==> src/rtl/axi4s_fifo.sv <==
// Purpose: synchronous AXI4-Stream elastic buffer carrying TDATA/TKEEP/TLAST/TUSER.
// Latency: a beat pushed into an empty FIFO is presented on M_* the next cycle.
// Backpressure: S_TREADY drops when DEPTH beats are held; M_TREADY low holds the head stable.
//
// Ports: ACLK/ARESET (async, active-high); S_* upstream slave side; M_* downstream
// master side; LEVEL = beats stored; PKT_CNT = stored beats carrying TLAST.
// Optional macro AXI4S_FIFO_PACKET_MODE_EN: store-and-forward, M_TVALID is held off
// until a complete packet is stored (or the FIFO fills, which forces cut-through).
module axi4s_fifo #(
  parameter int DATA_WIDTH = 16,
  parameter int USER_WIDTH = 1,
  parameter int DEPTH      = 16,
  localparam int KEEP_WIDTH = DATA_WIDTH / 8,
  localparam int LVL_WIDTH  = $clog2(DEPTH) + 1
) (
  input  logic                  ACLK,
  input  logic                  ARESET,
  input  logic                  S_TVALID,
  output logic                  S_TREADY,
  input  logic [DATA_WIDTH-1:0] S_TDATA,
  input  logic [KEEP_WIDTH-1:0] S_TKEEP,
  input  logic                  S_TLAST,
  input  logic [USER_WIDTH-1:0] S_TUSER,
  output logic                  M_TVALID,
  input  logic                  M_TREADY,
  output logic [DATA_WIDTH-1:0] M_TDATA,
  output logic [KEEP_WIDTH-1:0] M_TKEEP,
  output logic                  M_TLAST,
  output logic [USER_WIDTH-1:0] M_TUSER,
  output logic [LVL_WIDTH-1:0]  LEVEL,
  output logic [LVL_WIDTH-1:0]  PKT_CNT
);

  localparam int AW = $clog2(DEPTH);

  typedef struct packed {
    logic [DATA_WIDTH-1:0] data;
    logic [KEEP_WIDTH-1:0] keep;
    logic                  last;
    logic [USER_WIDTH-1:0] user;
  } beat_t;

  beat_t          mem [DEPTH];
  beat_t          s_beat;
  beat_t          head_q;
  beat_t          head_nxt;
  logic [AW:0]    wr_ptr;
  logic [AW:0]    rd_ptr;
  logic [AW:0]    wr_ptr_nxt;
  logic [AW:0]    rd_ptr_nxt;
  logic [LVL_WIDTH-1:0] pkt_cnt;
  logic           up_q;
  logic           full;
  logic           empty;
  logic           push;
  logic           pop;

  assign s_beat = {S_TDATA, S_TKEEP, S_TLAST, S_TUSER};

  assign full  = (wr_ptr[AW] != rd_ptr[AW]) && (wr_ptr[AW-1:0] == rd_ptr[AW-1:0]);
  assign empty = (wr_ptr == rd_ptr);

  // up_q keeps S_TREADY low until the first edge after reset is released.
  assign S_TREADY = up_q & ~full;

`ifdef AXI4S_FIFO_PACKET_MODE_EN
  // cut_q: FIFO filled with no TLAST stored; stream the oversized packet through
  // until its TLAST leaves, otherwise it could never be released.
  logic cut_q;
  assign M_TVALID = ((pkt_cnt != '0) | full | cut_q) & ~empty;

  always_ff @(posedge ACLK or posedge ARESET) begin
    if (ARESET) begin
      cut_q <= 1'b0;
    end else if (pop && head_q.last) begin
      cut_q <= 1'b0;
    end else if (full && (pkt_cnt == '0)) begin
      cut_q <= 1'b1;
    end
  end
`else
  assign M_TVALID = ~empty;
`endif

  assign push = S_TVALID & S_TREADY;
  assign pop  = M_TVALID & M_TREADY;

  assign wr_ptr_nxt = wr_ptr + LVL_WIDTH'(push);
  assign rd_ptr_nxt = rd_ptr + LVL_WIDTH'(pop);

  // Registered head: the beat at the next read pointer. If that slot is the one
  // being written this edge (FIFO draining to empty while pushing), forward the
  // incoming beat. When the FIFO goes empty the last payload is held.
  always_comb begin
    head_nxt = head_q;
    if (wr_ptr_nxt != rd_ptr_nxt) begin
      if (rd_ptr_nxt == wr_ptr) begin
        head_nxt = s_beat;
      end else begin
        head_nxt = mem[rd_ptr_nxt[AW-1:0]];
      end
    end
  end

  always_ff @(posedge ACLK) begin
    if (push) begin
      mem[wr_ptr[AW-1:0]] <= s_beat;
    end
  end

  always_ff @(posedge ACLK or posedge ARESET) begin
    if (ARESET) begin
      wr_ptr  <= '0;
      rd_ptr  <= '0;
      up_q    <= 1'b0;
      head_q  <= '0;
      pkt_cnt <= '0;
    end else begin
      wr_ptr <= wr_ptr_nxt;
      rd_ptr <= rd_ptr_nxt;
      up_q   <= 1'b1;
      head_q <= head_nxt;
      case ({push && S_TLAST, pop && head_q.last})
        2'b10:   pkt_cnt <= pkt_cnt + LVL_WIDTH'(1);
        2'b01:   pkt_cnt <= pkt_cnt - LVL_WIDTH'(1);
        default: pkt_cnt <= pkt_cnt;
      endcase
    end
  end

  assign M_TDATA = head_q.data;
  assign M_TKEEP = head_q.keep;
  assign M_TLAST = head_q.last;
  assign M_TUSER = head_q.user;
  assign LEVEL   = wr_ptr - rd_ptr;
  assign PKT_CNT = pkt_cnt;

endmodule

==> config.mk <==
export PLATFORM = asap7
export DESIGN_NAME = axi4s_fifo
export DESIGN_NICKNAME = d
export VERILOG_FILES = /design/src/rtl/axi4s_fifo.sv
export SDC_FILE = /design/constraint.sdc
export NUM_CORES = 1
export LEC_CHECK = 0
export BUFFER_PORTS_ARGS = -buffer_cell BUFx2_ASAP7_75t_R
export CORE_UTILIZATION = 42
export CORNER = BC
export CTS_CLUSTER_DIAMETER = 10
export CTS_CLUSTER_SIZE = 40
export DETAILED_ROUTE_END_ITERATION = 10
export PLACE_DENSITY_LB_ADDON = 0.05
export SETUP_SLACK_MARGIN = 50.0
export SLEW_MARGIN = 10
export SYNTH_ARGS = -nofsm -noshare
export SYNTH_HDL_FRONTEND = slang
export SYNTH_SLANG_ARGS = --single-unit
==> constraint.sdc <==
# times in ps, capacitances in fF
create_clock -name ACLK -period 580 [get_ports ACLK]
set_input_delay 116 -clock ACLK [delete_from_list [all_inputs] [get_ports ACLK]]
set_output_delay 116 -clock ACLK [all_outputs]
set_load 1 [all_outputs]
# Yosys cells after proc, flatten, opt, wreduce, memory -nomap -nowiden
# Memory sizes are Yosys's and may differ from the RTL's.
# Index checks and enable logic that the tools add are counted.
[op_classes]
n_addsub = 5
eq_ne = 7
mux = 4
n_bitwise = 5
n_reduce_logical = 4
[ops]
columns = ["operator", "count"]
rows = [
  ["two-way mux 20 bit", 1],
  ["adder 5 x 1 -> 5 bit", 2],
  ["== test 5 bit", 2],
  ["one-hot mux 5 bit (2 select lines)", 1],
  ["adder 5 x 1 -> 5 bit, second input constant", 1],
  ["!= test 5 bit", 1],
  ["subtractor 5 x 1 -> 5 bit, second input constant", 1],
  ["subtractor 5 bit", 1],
  ["== test 4 bit", 1],
  ["AND 1 bit", 3],
  ["logical AND 1 bit", 3],
  ["== test 2 x 1 -> 1 bit, second input constant", 1],
  ["== test 2 bit, second input constant", 1],
  ["two-way mux 1 bit", 2],
  ["NOT 1 bit", 2],
  ["nonzero test 2 bit", 1],
  ["!= test 1 bit", 1],
]
[word_totals]
reg_bits = 36
mem_bits_rw = 320
inputBits = 24
out_inout_bits = 32
wordCells = 34
mem_count = 1
[memory_table]
columns = ["name", "words", "word_bits", "read_ports", "rd_ports_with_merged_regs", "write_ports", "line", "text"]
rows = [
  ["mem", 16, 20, 1, 0, 1, "43", "beat_t mem [DEPTH];"],
]

# Logic depth before layout (Yosys ltp)
# Gate-level depths: netlist of run 1.
[depth]
ltp_word = 8
ltp_mapped = 15
depth_no_buf = 13

# Least setup slack after synthesis of run 1
# Ideal clock, no wire load.
[synth_timing]
path_kind = "register to output"
start = "reg rd_ptr[1]"
end = "out LEVEL[4]"
arrival_ps = 256.9
slack_ps = 207.1
path_stages_with_launch = 12
n_path_buf = 4
path_cell_list = "DFFASRHQNx1 > BUFx3 > INVx1 > BUFx2 > BUFx2 > BUFx2 > FAx1 > INVx1 > FAx1 > INVx1 > FAx1 > XNOR2x2"
[synth_between]
elab_chain_len = 1
[synth_rtl]
columns = ["element", "line", "text"]
rows = [
  ["start: declaration", "48", "logic [AW:0] rd_ptr;"],
  ["start signal: assignment", "120", "rd_ptr <= rd_ptr_nxt;"],
  ["subtractor 5 bit", "135", "assign LEVEL = wr_ptr - rd_ptr;"],
  ["end: declaration", "30", "output logic [LVL_WIDTH-1:0] LEVEL,"],
]
# Every way passes these cells.

# Final worst setup path of run 1
[layout_timing]
start = "reg rd_ptr[0]"
end = "out LEVEL[4]"
# The elaborated chain is that of the path after synthesis.

==> flow_metrics.tcl, run 1 <==
set metrics [dict create \
    status "finished, final reports clean" \
    hpwlAfterDp_um 4320 \
    ir_drop_mv 8.29 \
    hold_violations 0 \
    grt_setup_unrepaired "no" \
    grt_remaining_overflow 0 \
    finClkSkew_ps 10.1 \
    synth-async-reset-ratio_pct 10.1 \
    postSynthCellCount 2238 \
    switchingPower_mw 2.38 \
    clkPwrFrac_pct 13.4 \
    synth-main-ff-cell "DFFHQNx1" \
    fp.dieW_um 28.0 \
    period_share_pct 81.8 \
    nFillCells 3312 \
    r2r_end "M_TDATA[11]" \
    layout_min_cycle_time_ps 475 \
    min_from "mem[14][15]" \
    rrSetupSlack_ps 112 \
    postCtsSetupRepairBufs 0 \
    coreArea_um2 673 \
    dpl_cell_area_um2 282 \
    power.density_nw_per_um2 21800 \
    ant_nets 0 \
    cp-start-kind "flop" \
    cts_tree "built" \
    syn_area_um2 285 \
    critPathKind "reg -> out" \
    dr_wl_m3_um 3880 \
    routed_via_density 8.73 \
    grt_first_pass_wirelength_um 11400 \
    setup_tns_ps 0 \
    track_usage_pct 11.7 \
    power.internal_mw 4.04 \
    cts-root-buf "BUFx8" \
    fin_nets 2174 \
    drv_cap 0 \
    drc 0 \
    rows 96 \
    postRouteWirelength_um 7990 \
    firstDrtPassIters 4 \
    drv_slew 0 \
    die-area_um2 787 \
    numPortBuffers 55 \
    io_pins 56 \
    relSlewSlack_pct 35.7 \
    avgSynthCellArea_um2 0.127 \
    crit_start "rd_ptr[0]" \
    worstPathRequired_ps 464 \
    fp.dieH_um 28.0 \
    yosysWarnings 1 \
    cts.path.max_buffers 3 \
    ys_seq_area_share_pct 37.5 \
    seq_area_um2 107 \
    clock_latency_ps 76 \
    critPathCaptureType "primary output" \
    num_vias 21000 \
    wl_m4_um 612 \
    syn_to_final_growth_pct 3.42 \
    drive_above_1_share_pct 21.7 \
    swShare_pct 37.1 \
    p_seq_share_pct 35.5 \
    fin_area_um2 295 \
    drtIter0Drc 442 \
    grt_pass1_vias 18000 \
    wl_per_cell_um 3.32 \
    cts_buffers 25 \
    ys_types 45 \
    clock_sinks 356 \
    setup_viol 0 \
    htree_levels 1 \
    fmax_ghz 2.11 \
    post_cts_resized 0 \
    comb_power_share_pct 51.1 \
    multiInputGateArea_um2 156 \
    synth-seq-cells 356 \
    r2r_start "wr_ptr[2]" \
    path_clk_slew_ps 15 \
    hold_class "reg -> reg" \
    tightest_slew_ps 206 \
    cts_hold_buf 0 \
    gp_congestion 0.553 \
    endpoint "LEVEL[4]" \
    critPathArrivalTime_ps 359 \
    grt_max_degree 99 \
    initial_utilization_pct 42.3 \
    cellLeakagePower_nw 176 \
    rr_worst_depth 10 \
    cp_max_fo 28 \
    diodes 0 \
    wl_m2_um 3390 \
]
## layout make-up
type | instances | share of cell area (%)
clock inverters | 19 | 1.59
multi-input cells | 1583 | 53.0
tie cells | 37 | 0.549
repair buffers | 93 | 2.75
inverters | 49 | 0.772
clock buffers | 27 | 2.62
well taps | 241 | 2.38
flip-flops and latches | 356 | 36.3
## worst max-delay path, cell delays in order, from the launching register on
cell and delay, ps:
DFFASRHQNx1 71, INVx2 53, AND2x2 35, FAx1 15
INVx1 13, FAx1 17, INVx1 13, FAx1 20
XNOR2x2 29, BUFx2 14
## cells in the mapped netlist (all sizes together), types with 7 or more instances
cell type / instances / share of area [%]
OAI22: 23 / 1.2
BUF: 249 / 6.9
OA22: 20 / 1.0
AO32: 16 / 0.65
DFFASRHQN: 36 / 4.8
AO22: 8 / 0.37
NAND2: 34 / 1.1
OA21: 28 / 1.0
OAI21: 25 / 1.0
AOI21: 20 / 0.82
OR3: 315 / 9.7
OA211: 126 / 5.2
AO21: 424 / 13
DFFHQN: 320 / 33
XOR2: 7 / 0.39
XNOR2: 17 / 0.98
AND2: 21 / 0.67
AND3: 56 / 1.7
OR4: 14 / 0.50
AND4: 14 / 0.50
INV: 49 / 0.79
OA31: 34 / 2.6
OR2: 59 / 1.8
NOR2: 302 / 9.3
## cell usage in the layout, fill, tap and decap left out, drive strengths merged, types with 36 or more instances in the layout
cell,n
AND3,56
AO21,424
BUF,120
DFFASRHQN,36
DFFHQN,320
INV,58
NOR2,302
OA211,126
OR2,59
OR3,315
TIEHI,37
## power by group through the flow
stage	registers, mW	clock network [mW]	logic, mW
finish	2.28	0.860	3.28
CTS	2.28	0.866	3.26
detailed placement	2.31	0	3.25
floorplan	2.24	0	2.94
global route	2.31	0.894	3.40
global placement	2.31	0	3.23
## logic make-up after synthesis
kind of cell	after synthesis	share of synthesized area, %
XOR/XNOR	24	1.38
adder cells (fa/ha/maj)	5	0.358
flip-flops	356	37.5
AO/OA/AOI/OAI	736	27.7
AND/OR/NAND/NOR	818	25.4
buffers and inverters	298	7.65
other	1	0.0153
## sequential cells by signal (all words and copies together), names as in the netlist
signal	flops
M_TLAST	1
M_TDATA	16
M_TUSER	1
mem	320
up_q	1
wr_ptr	5
PKT_CNT	5
rd_ptr	5
M_TKEEP	2
## layer usage
metal,up-vias,track usage (%),share of wire (%)
M1,7623,-,-
M2,12100,29.3,42
M3,1191,24.3,49
M4,85,2.00,7.7
M5,0,1.25,1.2
M6,0,0,0
M7,-,0,0
## worst min-delay path by stage
stage                   to  slack [ps]  depth (start not counted)
6_report       mem[14][15]          38                          1
5_1_grt        mem[14][17]          40                          1
4_1_cts        mem[14][18]          38                          1
3_5_place_dp   mem[14][18]          38                          1
3_3_place_gp   mem[14][18]          38                          1
2_1_floorplan   mem[14][1]          37                          1
## per-stage QoR
stage          utilization, %  power [mW]  setup WS, ps  hold WS [ps]  cells
2_1_floorplan               -        5.18           207          36.9   2274
3_3_place_gp             41.9        5.54           130          37.8   2359
3_5_place_dp             41.9        5.56           129          38.3   2359
4_1_cts                  43.8        6.40          98.8          38.5   2405
5_1_grt                  43.8        6.61          92.8          39.7   2405
6_report                 43.8        6.42           105          38.1   2405
No activity file was read; power rests on OpenSTA's default activity.
==> run 2: changes to the inputs <==
==> constraint.sdc (replaced) <==
# times in ps, capacitances in fF
create_clock -name ACLK -period 390 [get_ports ACLK]
set_input_delay 78 -clock ACLK [delete_from_list [all_inputs] [get_ports ACLK]]
set_output_delay 78 -clock ACLK [all_outputs]
set_load 1 [all_outputs]
==> run 2 against run 1 <==
Clock power grew 63%. Clock-buffer cell count grew 3. Via count grew 4.5%. Largest cell class unchanged.
==> flow_metrics.tcl, run 2 (synthesis gave the netlist of run 1 again) <==
set metrics [dict create \
    status "finished, final reports clean" \
    cts_hold_buf 0 \
    cp_max_fo 3 \
    power.internal_mw 6.43 \
    wl_per_cell_um 3.39 \
    routed_via_density 8.63 \
    post-place-cells 2407 \
    gp_congestion 0.562 \
    cts_buffers 27 \
    r2r_end "M_TDATA[7]" \
    cts-root-buf "BUFx8" \
    drv_cap 0 \
    switchingPower_mw 3.72 \
    critPathKind "reg -> out" \
    largest_reg_flops 320 \
    layout.cells.non_filler 2541 \
    fin_nets 2309 \
    rrSetupSlack_ps 39 \
    p_seq_share_pct 33.2 \
    critPathArrivalTime_ps 282 \
    dpl_cell_area_um2 288 \
    critPathTopFamily "buffers and inverters" \
    diodes 0 \
    hold_violations 0 \
    fp.dieH_um 28.0 \
    drc 0 \
    power.density_nw_per_um2 32300 \
    final_common_cell "AO21x1" \
    setup_tns_ps 0 \
    numPortBuffers 55 \
    tightest_slew_ps 140 \
    swShare_pct 36.7 \
    postRouteWirelength_um 8620 \
    syn_to_final_growth_pct 10.2 \
    path_clk_slew_ps 14 \
    track_usage_pct 12.2 \
    layout_min_cycle_time_ps 360 \
    cp-start-kind "flop" \
    r2r_start "rd_ptr[1]" \
    endpoint "LEVEL[4]" \
    finClkSkew_ps 9.28 \
    crit_top_cell "FAx1" \
    grt_max_degree 93 \
    max_stage_delay_ps 47 \
    drv_slew 0 \
    path_buf_inv 6 \
    cts.path.max_buffers 3 \
    rr_worst_depth 15 \
    worstPathRequired_ps 312 \
    crit_start "rd_ptr[1]" \
    io_pins 56 \
    min_from "S_TDATA[10]" \
    hpwlAfterDp_um 4950 \
    cts_tree "built" \
    period_share_pct 92.4 \
    firstDrtPassIters 4 \
    clkPwrFrac_pct 13.8 \
    crit_chain "BUFx3 > BUFx16f > INVx8 > FAx1 > INVx1 > FAx1 > INVx1 > FAx1 > XNOR2x2 > BUFx3" \
    fmax_ghz 2.77 \
    drtIter0Drc 493 \
    power_mw 10.2 \
    grt_pass1_vias 18100 \
    num_vias 21900 \
    rows 96 \
    hold_class "in -> reg" \
    mostFrequentLayoutCells "AO21x1 (421), DFFHQNx1 (320), OR3x1 (312)" \
    cp.depth 10 \
    setup_viol 0 \
    grt_first_pass_wirelength_um 11800 \
    coreArea_um2 673 \
    relSlewSlack_pct 56.1 \
    die-area_um2 787 \
    initial_utilization_pct 42.3 \
    drive_above_1_share_pct 26.7 \
    clock_latency_ps 77 \
    cp_slowest_cell "DFFASRHQNx1" \
    fp.dieW_um 28.0 \
    grt_setup_unrepaired "yes" \
    fin_area_um2 314 \
    clock_sinks 356 \
    ir_drop_mv 10.1 \
    ant_nets 0 \
    cellLeakagePower_nw 202 \
    comb_power_share_pct 53.0 \
    grt_remaining_overflow 0 \
    critPathCaptureType "primary output" \
    htree_levels 1 \
    holdWs_ps 34.6 \
]
[run 2: cell count changes in the layout (fill, tap and decap cells not counted), moves of 3 or more]
cell / before / now
BUFx6f: 13 / 41
BUFx2: 57 / 54
BUFx12f: 0 / 16
BUFx4f: 0 / 6
BUFx16f: 22 / 28
BUFx3: 25 / 99
BUFx4: 0 / 5
[run 2: metal layers]
metal  routed length (um)  track usage (%)  vias to the layer above
M3                   4150             25.3                     1313
M6                      0                0                        0
M4                    732             2.06                      105
M5                     89             1.11                        0
M1                      -                -                     7898
M2                   3640             30.5                    12600
M7                      0                0                        -
[run 2: layout make-up]
class	instances	area, um2
inverters	49	2.42
repair inverters	1	0.0583
well taps	241	7.03
fillers	3388	359
clock inverters	19	5.00
clock buffers	30	8.89
tie cells	37	1.62
repair buffers	225	25.4
flip-flops and latches	356	107
multi-input cells	1583	157
[run 2: worst reg2reg max path, stage by stage (launching register included)]
cell and delay (ps):
DFFASRHQNx1 48, BUFx3 19, BUFx6f 14, XNOR2x1 20, AND5x2 26, BUFx6f 16, BUFx6f 13, OR3x2 26
BUFx6f 16, BUFx6f 19, BUFx4 24, AO21x1 18, OA211x2 27, AO32x1 23, OA31x2 18, OAI22x1 10
[run 2: worst min-delay path by stage]
stage	to	cells after the start
final	mem[14][14]	3
after detailed placement	mem[14][10]	1
after CTS	mem[14][14]	3
after global routing	mem[14][14]	3
after global placement	mem[14][16]	1
after floorplan	mem[14][1]	1
[run 2: power by group through the flow]
stage | Combinational (mW) | Sequential [mW] | Clock [mW]
floorplan | 4.38 | 3.33 | 0
detailed placement | 4.91 | 3.43 | 0
CTS | 5.02 | 3.37 | 1.41
global placement | 4.89 | 3.43 | 0
finish | 5.38 | 3.37 | 1.40
global route | 5.56 | 3.42 | 1.45
[run 2: timing repair]
action,CTS,global route
pin swaps,8,43
gates cloned,2,14
endpoints found under the setup margin,26,24
setup buffers,19,50
resized for setup,31,75
[run 2: per-stage QoR]
stage               util, %  setup slack, ps
detailed placement     42.8             26.0
global placement       42.8             29.8
global route           46.7             18.3
CTS                    45.2             28.4
floorplan                 -             50.5
finish                 46.7             29.6
==> run 3: changes to the inputs <==
--- a/config.mk
+++ b/config.mk
@@ -5,13 +5,14 @@
 export SDC_FILE = /design/constraint.sdc
 export NUM_CORES = 1
 export LEC_CHECK = 0
-export BUFFER_PORTS_ARGS = -buffer_cell BUFx2_ASAP7_75t_R
 export CORE_UTILIZATION = 42
 export CORNER = BC
 export CTS_CLUSTER_DIAMETER = 10
 export CTS_CLUSTER_SIZE = 40
 export DETAILED_ROUTE_END_ITERATION = 10
+export DONT_BUFFER_PORTS = 1
 export PLACE_DENSITY_LB_ADDON = 0.05
+export REMOVE_ABC_BUFFERS = 1
 export SETUP_SLACK_MARGIN = 50.0
 export SLEW_MARGIN = 10
 export SYNTH_ARGS = -nofsm -noshare
==> constraint.sdc (replaced) <==
# times in ps, capacitances in fF
create_clock -name ACLK -period 390 [get_ports ACLK]
set_input_delay 19.5 -clock ACLK [delete_from_list [all_inputs] [get_ports ACLK]]
set_output_delay 19.5 -clock ACLK [all_outputs]
set_load 1 [all_outputs]
==> run 3 against run 2 <==
Total power is 2.5% lower. Via count is 1.9% higher. Largest cell class unchanged. Worst setup slack better by 21 ps. First-iteration DRC count is 1.4% higher. Clock-buffer cell count is 2 lower. Critical path depth is 1 higher. Sequential cell count stayed put. Hold slack worse by 29 ps.
==> flow_metrics.tcl, run 3 (synthesis gave the netlist of run 1 again) <==
set metrics [dict create \
    status "finished, final reports clean" \
    swShare_pct 36.7 \
    drv_cap 0 \
    drive_above_1_share_pct 28.8 \
    die-area_um2 787 \
    power.internal_mw 6.27 \
    finClkSkew_ps 10.1 \
    min_to "mem[9][5]" \
    relSlewSlack_pct 51.4 \
    mostFrequentLayoutCells "AO21x1 (422), DFFHQNx1 (320), OR3x1 (312)" \
    hold_class "in -> reg" \
    gp_congestion 0.557 \
    routed_via_density 8.54 \
    numPortBuffers 0 \
    fp.dieH_um 28.0 \
    tightest_slew_ps 155 \
    largest_reg_flops 320 \
    drtIter0Drc 500 \
    clock_latency_ps 75 \
    power_mw 9.90 \
    worstPathRequired_ps 445 \
    layout_min_cycle_time_ps 340 \
    fin_area_um2 315 \
    r2r_end "M_TDATA[7]" \
    grt_max_degree 77 \
    hpwlAfterDp_um 4540 \
    period_share_pct 87.1 \
    setup_viol 0 \
    switchingPower_mw 3.64 \
    min_from "S_TDATA[1]" \
    p_seq_share_pct 33.9 \
    grt_setup_unrepaired "yes" \
    ir_drop_mv 8.87 \
    htree_levels 1 \
    firstDrtPassIters 4 \
    io_pins 56 \
    grt_first_pass_wirelength_um 11700 \
    fmax_ghz 2.94 \
    critPathCaptureType "flop" \
    postRouteWirelength_um 8470 \
    num_vias 22300 \
    pre_cts_ws_ps 42.2 \
    post-place-cells 2348 \
    grt_pass1_vias 19000 \
    dpl_cell_area_um2 283 \
    diodes 0 \
    clkPwrFrac_pct 12.8 \
    nFillCells 3411 \
    whs_path_depth 6 \
    fp.dieW_um 28.0 \
    cts_tree "built" \
    grt_remaining_overflow 0 \
    cp_max_fo 6 \
    critPathArrivalTime_ps 395 \
    holdWs_ps 5.60 \
    track_usage_pct 12.0 \
    wl_per_cell_um 3.24 \
    cts-root-buf "BUFx8" \
    coreArea_um2 673 \
    critPathKind "reg -> reg" \
    hold_violations 0 \
    drv_slew 0 \
    utilization_pct 46.8 \
    clock_sinks 356 \
    setup_tns_ps 0 \
    rr_worst_depth 11 \
    r2r_start "rd_ptr[4]" \
    power.density_nw_per_um2 31400 \
    fin_ws_ps 50.1 \
    initial_utilization_pct 42.3 \
    drc 0 \
    syn_to_final_growth_pct 10.5 \
    final_common_cell "AO21x1" \
    rows 96 \
    cellLeakagePower_nw 198 \
    cts.path.max_buffers 3 \
    rrSetupSlack_ps 50 \
    fin_nets 2384 \
    ant_nets 0 \
    cp-start-kind "flop" \
    layout.cells.non_filler 2614 \
    comb_power_share_pct 53.2 \
    cts_buffers 25 \
    path_clk_slew_ps 15 \
]
==> run 3: cell count changes in the layout (fill, tap and decap cells not counted), sizes merged <==
cell / before / now
BUF: 255 / 329
INV: 59 / 58
==> run 3: power groups by stage <==
stage	logic [mW]	clock network, mW	registers [mW]
final	5.27	1.27	3.36
after global routing	5.46	1.32	3.41
after CTS	5.02	1.28	3.36
after detailed placement	4.80	0	3.41
after global placement	4.78	0	3.41
after floorplan	4.21	0	3.48
==> run 3: per-layer routing <==
metal	global-route usage [%]	wire length (um)	vias to the layer above
M7	0	0	-
M6	0	0	0
M5	1.37	114	2
M2	31.1	3590	12800
M4	1.94	771	107
M3	23.8	4000	1358
M1	-	-	8046
==> run 3: final cells by class <==
class,count,area [um2],share of cell area (%)
repair inverters,2,0.117,0.0370
repair buffers,301,28.0,8.88
inverters,49,2.36,0.750
multi-input cells,1583,157,49.7
tie cells,37,1.62,0.514
flip-flops and latches,356,107,34.0
clock buffers,28,7.95,2.52
clock inverters,17,4.33,1.37
well taps,241,7.03,2.23
==> run 3: repair_timing <==
item	4_1_cts	5_1_grt
endpoints found under the setup margin	25	30
hold buffers	159	0
gates cloned	2	12
pin swaps	1	25
endpoints found under the hold margin	387	0
resized for setup	15	39
setup buffers	3	45
==> run 3: how the worst max path moves through the flow <==
stage	start	slack, ps	to
finish	rd_ptr[4]	50	M_TDATA[7]
global route	rd_ptr[0]	46	M_TDATA[9]
CTS	rd_ptr[1]	45	M_TDATA[9]
detailed placement	rd_ptr[2]	42	M_TDATA[11]
global placement	rd_ptr[2]	46	M_TDATA[10]
floorplan	rd_ptr[1]	-602	M_TDATA[0]
==> run 3: worst max-delay path, cell delays in order (launching register included) <==
cell	delay, ps
DFFASRHQNx1	50
XNOR2x2	34
AND5x2	30
BUFx12f	18
OR3x2	30
XNOR2x2	26
INVx3	10
XNOR2x1	16
OR4x2	44
BUFx4f	24
OA31x2	22
OAI22x1	10
